**src/rtl/mem_arbiter_if.sv**
```systemverilog
// mem_arbiter_if: bundles the fetch port, data port and single-port memory
// signals of mem_arbiter. The master side is the pipeline plus memory; the
// slave side is the arbiter itself.
`timescale 1ns/1ps
interface mem_arbiter_if #(
  parameter int unsigned WIDTH = 32
);
  logic             if_req;
  logic [WIDTH-1:0] if_addr;
  logic [WIDTH-1:0] if_rdata;
  logic             if_ready;
  logic             if_stall;

  logic             dm_req;
  logic             dm_we;
  logic [WIDTH-1:0] dm_addr;
  logic [WIDTH-1:0] dm_wdata;
  logic [WIDTH-1:0] dm_rdata;
  logic             dm_ready;
  logic             dm_stall;

  logic             mem_en;
  logic             mem_we;
  logic [WIDTH-1:0] mem_addr;
  logic [WIDTH-1:0] mem_wdata;
  logic [WIDTH-1:0] mem_rdata;

  modport master (
    output if_req, if_addr, dm_req, dm_we, dm_addr, dm_wdata, mem_rdata,
    input  if_rdata, if_ready, if_stall, dm_rdata, dm_ready, dm_stall,
    input  mem_en, mem_we, mem_addr, mem_wdata
  );

  modport slave (
    input  if_req, if_addr, dm_req, dm_we, dm_addr, dm_wdata, mem_rdata,
    output if_rdata, if_ready, if_stall, dm_rdata, dm_ready, dm_stall,
    output mem_en, mem_we, mem_addr, mem_wdata
  );
endinterface

```
**src/rtl/mem_arbiter.sv**
```systemverilog
// mem_arbiter: shares one single-port memory between the instruction-fetch
// port and the data port. One transaction at a time; request-to-ready latency
// is MEM_LATENCY+1 cycles with one IDLE cycle between transactions.
// Optional feature: define MEM_ARB_ROUND_ROBIN_EN to alternate the winner on
// simultaneous requests (default build gives the data port fixed priority).
`timescale 1ns/1ps
module mem_arbiter #(
  parameter int unsigned WIDTH       = 32,
  parameter int unsigned MEM_LATENCY = 2
) (
  input  logic          clk,
  input  logic          rst,
  mem_arbiter_if.slave  bus
);
  localparam int unsigned CNT_W = 4;
  localparam logic [CNT_W-1:0] LAT_LOAD = CNT_W'(MEM_LATENCY);

  typedef enum logic [1:0] {IDLE, BUSY_IF, BUSY_DM} state_t;

  state_t             r_state;
  logic [CNT_W-1:0]   r_cnt;
  logic               r_we;
  logic               r_mem_en;
  logic               r_mem_we;
  logic [WIDTH-1:0]   r_mem_addr;
  logic [WIDTH-1:0]   r_mem_wdata;
  logic               r_if_ready;
  logic               r_dm_ready;
  logic [WIDTH-1:0]   r_if_rdata;
  logic [WIDTH-1:0]   r_dm_rdata;
  logic               w_grant_dm;
  logic               w_grant_if;

  // Arbitration of the requests seen in IDLE
`ifdef MEM_ARB_ROUND_ROBIN_EN
  logic               r_prio_if;
  assign w_grant_dm = bus.dm_req & ~(bus.if_req & r_prio_if);
`else
  assign w_grant_dm = bus.dm_req;
`endif
  assign w_grant_if = bus.if_req & ~w_grant_dm;

  // Transaction FSM: grant, single-cycle issue, latency countdown, ready pulse
  always_ff @(posedge clk) begin
    if (!rst) begin
      r_state     <= IDLE;
      r_cnt       <= '0;
      r_we        <= 1'b0;
      r_mem_en    <= 1'b0;
      r_mem_we    <= 1'b0;
      r_mem_addr  <= '0;
      r_mem_wdata <= '0;
      r_if_ready  <= 1'b0;
      r_dm_ready  <= 1'b0;
      r_if_rdata  <= '0;
      r_dm_rdata  <= '0;
`ifdef MEM_ARB_ROUND_ROBIN_EN
      r_prio_if   <= 1'b0;
`endif
    end else begin
      r_mem_en   <= 1'b0;
      r_mem_we   <= 1'b0;
      r_if_ready <= 1'b0;
      r_dm_ready <= 1'b0;
      // Read data is only visible live during the ready cycle; keep it after
      if (r_if_ready) r_if_rdata <= bus.mem_rdata;
      if (r_dm_ready && !r_we) r_dm_rdata <= bus.mem_rdata;
      case (r_state)
        IDLE: begin
          if (w_grant_dm || w_grant_if) begin
            r_state     <= w_grant_dm ? BUSY_DM : BUSY_IF;
            r_cnt       <= LAT_LOAD;
            r_we        <= w_grant_dm & bus.dm_we;
            r_mem_en    <= 1'b1;
            r_mem_we    <= w_grant_dm & bus.dm_we;
            r_mem_addr  <= w_grant_dm ? bus.dm_addr : bus.if_addr;
            r_mem_wdata <= w_grant_dm ? bus.dm_wdata : '0;
`ifdef MEM_ARB_ROUND_ROBIN_EN
            // Only a contended grant moves the priority flag
            if (bus.if_req && bus.dm_req) r_prio_if <= w_grant_dm;
`endif
          end
        end
        BUSY_IF, BUSY_DM: begin
          if (r_cnt == CNT_W'(0)) begin
            r_state <= IDLE;
          end else begin
            r_cnt <= r_cnt - CNT_W'(1);
            if (r_cnt == CNT_W'(1)) begin
              if (r_state == BUSY_IF) r_if_ready <= 1'b1;
              else                    r_dm_ready <= 1'b1;
            end
          end
        end
        default: r_state <= IDLE;
      endcase
    end
  end

  assign bus.mem_en    = r_mem_en;
  assign bus.mem_we    = r_mem_we;
  assign bus.mem_addr  = r_mem_addr;
  assign bus.mem_wdata = r_mem_wdata;
  assign bus.if_ready  = r_if_ready;
  assign bus.dm_ready  = r_dm_ready;
  // Completion cycle forwards memory data; otherwise the held value
  assign bus.if_rdata  = r_if_ready ? bus.mem_rdata : r_if_rdata;
  assign bus.dm_rdata  = (r_dm_ready && !r_we) ? bus.mem_rdata : r_dm_rdata;
  assign bus.if_stall  = bus.if_req & ~r_if_ready;
  assign bus.dm_stall  = bus.dm_req & ~r_dm_ready;
endmodule

```
**src/flat_wrapper.sv**
```systemverilog
// flat-port wrapper written by rule: the top's interface ports become plain ports
module mem_arbiter_flat 
#(
  parameter int unsigned WIDTH       = 32,
  parameter int unsigned MEM_LATENCY = 2
)
  (clk, rst, bus_if_req, bus_if_addr, bus_dm_req, bus_dm_we, bus_dm_addr, bus_dm_wdata, bus_mem_rdata, bus_if_rdata, bus_if_ready, bus_if_stall, bus_dm_rdata, bus_dm_ready, bus_dm_stall, bus_mem_en, bus_mem_we, bus_mem_addr, bus_mem_wdata);
  mem_arbiter_if #(.WIDTH(WIDTH)) bus_i ();
  input  logic clk;
  input  logic rst;
  input wire logic [$bits(bus_i.if_req)-1:0] bus_if_req;
  input wire logic [$bits(bus_i.if_addr)-1:0] bus_if_addr;
  input wire logic [$bits(bus_i.dm_req)-1:0] bus_dm_req;
  input wire logic [$bits(bus_i.dm_we)-1:0] bus_dm_we;
  input wire logic [$bits(bus_i.dm_addr)-1:0] bus_dm_addr;
  input wire logic [$bits(bus_i.dm_wdata)-1:0] bus_dm_wdata;
  input wire logic [$bits(bus_i.mem_rdata)-1:0] bus_mem_rdata;
  output wire logic [$bits(bus_i.if_rdata)-1:0] bus_if_rdata;
  output wire logic [$bits(bus_i.if_ready)-1:0] bus_if_ready;
  output wire logic [$bits(bus_i.if_stall)-1:0] bus_if_stall;
  output wire logic [$bits(bus_i.dm_rdata)-1:0] bus_dm_rdata;
  output wire logic [$bits(bus_i.dm_ready)-1:0] bus_dm_ready;
  output wire logic [$bits(bus_i.dm_stall)-1:0] bus_dm_stall;
  output wire logic [$bits(bus_i.mem_en)-1:0] bus_mem_en;
  output wire logic [$bits(bus_i.mem_we)-1:0] bus_mem_we;
  output wire logic [$bits(bus_i.mem_addr)-1:0] bus_mem_addr;
  output wire logic [$bits(bus_i.mem_wdata)-1:0] bus_mem_wdata;
  assign bus_i.if_req = bus_if_req;
  assign bus_i.if_addr = bus_if_addr;
  assign bus_i.dm_req = bus_dm_req;
  assign bus_i.dm_we = bus_dm_we;
  assign bus_i.dm_addr = bus_dm_addr;
  assign bus_i.dm_wdata = bus_dm_wdata;
  assign bus_i.mem_rdata = bus_mem_rdata;
  assign bus_if_rdata = bus_i.if_rdata;
  assign bus_if_ready = bus_i.if_ready;
  assign bus_if_stall = bus_i.if_stall;
  assign bus_dm_rdata = bus_i.dm_rdata;
  assign bus_dm_ready = bus_i.dm_ready;
  assign bus_dm_stall = bus_i.dm_stall;
  assign bus_mem_en = bus_i.mem_en;
  assign bus_mem_we = bus_i.mem_we;
  assign bus_mem_addr = bus_i.mem_addr;
  assign bus_mem_wdata = bus_i.mem_wdata;
  mem_arbiter #(.WIDTH(WIDTH), .MEM_LATENCY(MEM_LATENCY)) u_core (.clk(clk), .rst(rst), .bus(bus_i));
endmodule
```
**config.mk**
```make
export PLATFORM = ihp-sg13g2
export DESIGN_NAME = mem_arbiter_flat
export DESIGN_NICKNAME = d
export VERILOG_FILES = /design/src/rtl/mem_arbiter_if.sv /design/src/rtl/mem_arbiter.sv /design/src/flat_wrapper.sv
export SDC_FILE = /design/constraint.sdc
export NUM_CORES = 1
export LEC_CHECK = 0
export BUFFER_PORTS_ARGS = -buffer_cell sg13g2_buf_2
export CORE_MARGIN = 17
export CORE_UTILIZATION = 48
export CTS_BUF_LIST = sg13g2_buf_4 sg13g2_buf_8
export CTS_CLUSTER_SIZE = 6
export DETAILED_ROUTE_END_ITERATION = 10
export GPL_TIMING_DRIVEN = 1
export MAX_ROUTING_LAYER = Metal4
export PLACE_DENSITY = 0.79
export SLEW_MARGIN = 20
export SYNTH_ARGS = -nofsm -noshare
export SYNTH_HDL_FRONTEND = slang
export SYNTH_SLANG_ARGS = --single-unit
```
**constraint.sdc**
```tcl
create_clock -name clk -period 1.1 [get_ports clk]
set_input_delay 0.055 -clock clk [delete_from_list [all_inputs] [get_ports clk]]
set_output_delay 0.055 -clock clk [all_outputs]
set_load 0.02 [all_outputs]
```
==> results.toml <==
[global_route]
antenna_found_initial = 0
overflow = 0
grt_usage = 0.1466
grt_max_degree = 17
grt_pass1_vias = 5899
grt_pass1_wl_um = 43080

[clock_tree]
clock_latency_ns = 0.31
cts_buffers = 49
root_buffer = "buf_8"
cts_tree = "done"
path_clk_slew_ns = 0.03
cts_htree_levels = 5
cts.sinks = 139
clk_path_buf_depth = 3

[timing]
slew-limit-headroom = 0.9080
fmax_mhz = 902.0
tns_ns = -0.01490
fin_crit_ns = 1.109
finalSetupViolCount = 2
finClkSkew_ns = 0.007088
final-max-slew-violation-count = 0
finalCritPeriodShare = 1.008
whs_ns = 0.04047
finalHoldViolCount = 0
tightest_slew_ns = 0.2308
rsz0062_at_grt = "true"
drv_fanout = 1
setup_ws_ns = -0.008703

[floorplanning]
ios = 267
row_count = 40
core_mm2 = 0.02351
die_w_um = 190.1
start_util = 0.4974
die_area_mm2 = 0.03614
die_h_um = 190.1
n_tap_cell = 0

[detailed_routing]
drt_iter0_drc = 328
final_antenna_net_count = 0
drt_wl_total_um = 29770
drt-vias-per-instance = 4.995
vias = 5584
drc = 0
drtPass1Iterations = 4
wl_per_cell_um = 26.63

[critical_path]
required_ns = 1.04
crit_type = "reg2out"
cp-start-kind = "flip-flop"
cp_max_fo = 7
critPathCaptureType = "output port"
crit_arrival_ns = 1.05

[logic_synthesis]
ys_ff_latch = 139
yosysWarnings = 1
ys_types = 29
synthCells = 552
syn_area_per_cell_um2 = 21.19
synth_area_mm2 = 0.01170
ys_seq_area_frac = 0.5823
synth_flop_cell = "dfrbpq_1"

[pwr]
total_leakage_power_nw = 518.6
powerDensity_mw_per_mm2 = 752.3
ir_drop_uv = 12140
power_w = 0.01341

[place]
place_congestion = 0.7793
port_buffers = 266
hpwl_um = 21260

[hold_path]
hold_class = "in2reg"

[finish]
design.final.nets = 1242
fill_cells = 978
final_core_util = 0.7579
final_layout_size_suffix_gt1_frac = 0.3175
syn2layout_area_growth_pct = 52.39
num_antenna_cells = 0

[run_status]
violations = "max-fanout violations, negative setup slack"
status = "finished with violations"

[run]
cap_viol_max_count = 0
-- final timing paths --
path	start	end	slack [ns]	cells after the start
max	u_core.r_we	bus_dm_rdata[0]	-0.009	5
min	bus_mem_rdata[1]	u_core.r_if_rdata[1]	0.04	3
max reg2reg	u_core.r_state[0]	u_core.bus.mem_wdata[17]	0.07	6
min reg2reg	u_core.bus.mem_addr[31]	u_core.bus.mem_addr[31]	0.31	2
-- area by class of cell --
class	count	area [µm²]	area share
Timing Repair Buffer	415	4627	0.2596
Sequential cell	139	6813	0.3823
Multi-Input combinational cell	362	4142	0.2324
Clock buffer	49	1156	0.06485
Tie cell	139	1009	0.05660
Inverter	3	16.33	0.0009162
Clock inverter	11	59.88	0.003359
-- placed cells by master, fill, tap and decap left out, drive strengths merged, types with 3 or more instances in the layout --
master,Yosys,routed
a21oi,3,3
a22oi,34,34
and2,65,65
buf,47,430
dfrbpq,139,139
dlygate4sd3,0,34
inv,3,14
mux2,96,96
nand2b,5,5
nor2,103,103
nor2b,5,5
nor3,37,37
or4,3,3
tiehi,1,139
-- metrics by stage --
| stage | cells | area, µm² | worst slack, ns |
|---|---|---|---|
| 6_report | 1118 | 17820 | -0.008703 |
| 5_1_grt | 1118 | 17820 | -0.06908 |
| 4_1_cts | 1094 | 17310 | -0.01403 |
| 3_5_place_dp | 981 | 15000 | 0.1100 |
| 3_3_place_gp | 981 | 15000 | 0.1493 |
| 2_1_floorplan | 690 | 12700 | 0.1554 |
-- cell usage after synthesis (6+ instances only) --
cell type  instances  share of area
dfrbpq_1         139           0.58
buf_8             13          0.026
nor2_1           101          0.063
buf_2             12         0.0093
buf_4              6         0.0074
nor3_1            30          0.023
and2_1            65          0.050
nor3_2             7         0.0098
a22oi_1           34          0.032
mux2_1            96           0.15
buf_1             13         0.0081
-- state kept, by name, summed over array words and instances, names as in the netlist, 2 cells and up --
name	flops
u_core.bus.mem_addr	32
u_core.bus.mem_wdata	32
u_core.r_dm_rdata	32
u_core.r_if_rdata	32
u_core.r_cnt	4
u_core.r_state	2
-- layer usage --
layer / global-route usage / routed length, µm / vias to the layer above
Metal2: 0.2698 / 16770 / 2521
Metal5: - / 0 / -
Metal4: 0.0009861 / 517 / 0
Metal3: 0.1641 / 12490 / 96
Metal1: - / - / 2967
-- power breakdown --
group	internal (W)	switching [W]
clock	0.00328	0.00169
sequential	0.00713	0.0000823
combinational	0.000563	0.000661
total	0.0110	0.00243
-- worst max-delay path: stages, from the launching register on --
cell and delay (ns):
dfrbpq_1 0.17, nand2b_1 0.10, buf_8 0.12, buf_16 0.09, mux2_1 0.17, buf_8 0.10
-- logic make-up after synthesis --
logic type      after synthesis  share of synthesized area
xor+xnor                      1                   0.001241
compound gates               39                    0.03542
buf+inv                      50                    0.06408
flops                       139                     0.5823
simple gates                226                     0.1674
other cells                   1                  0.0006206
mux                          96                     0.1489
-- repair_timing --
item	4_1_cts	5_1_grt
hold buffers	34	0
setup endpoints to repair	60	59
resized for setup	35	28
cloned	0	0
endpoints found under the hold margin	36	0
setup buffers	19	24
Power figures use the tool's default switching activity.
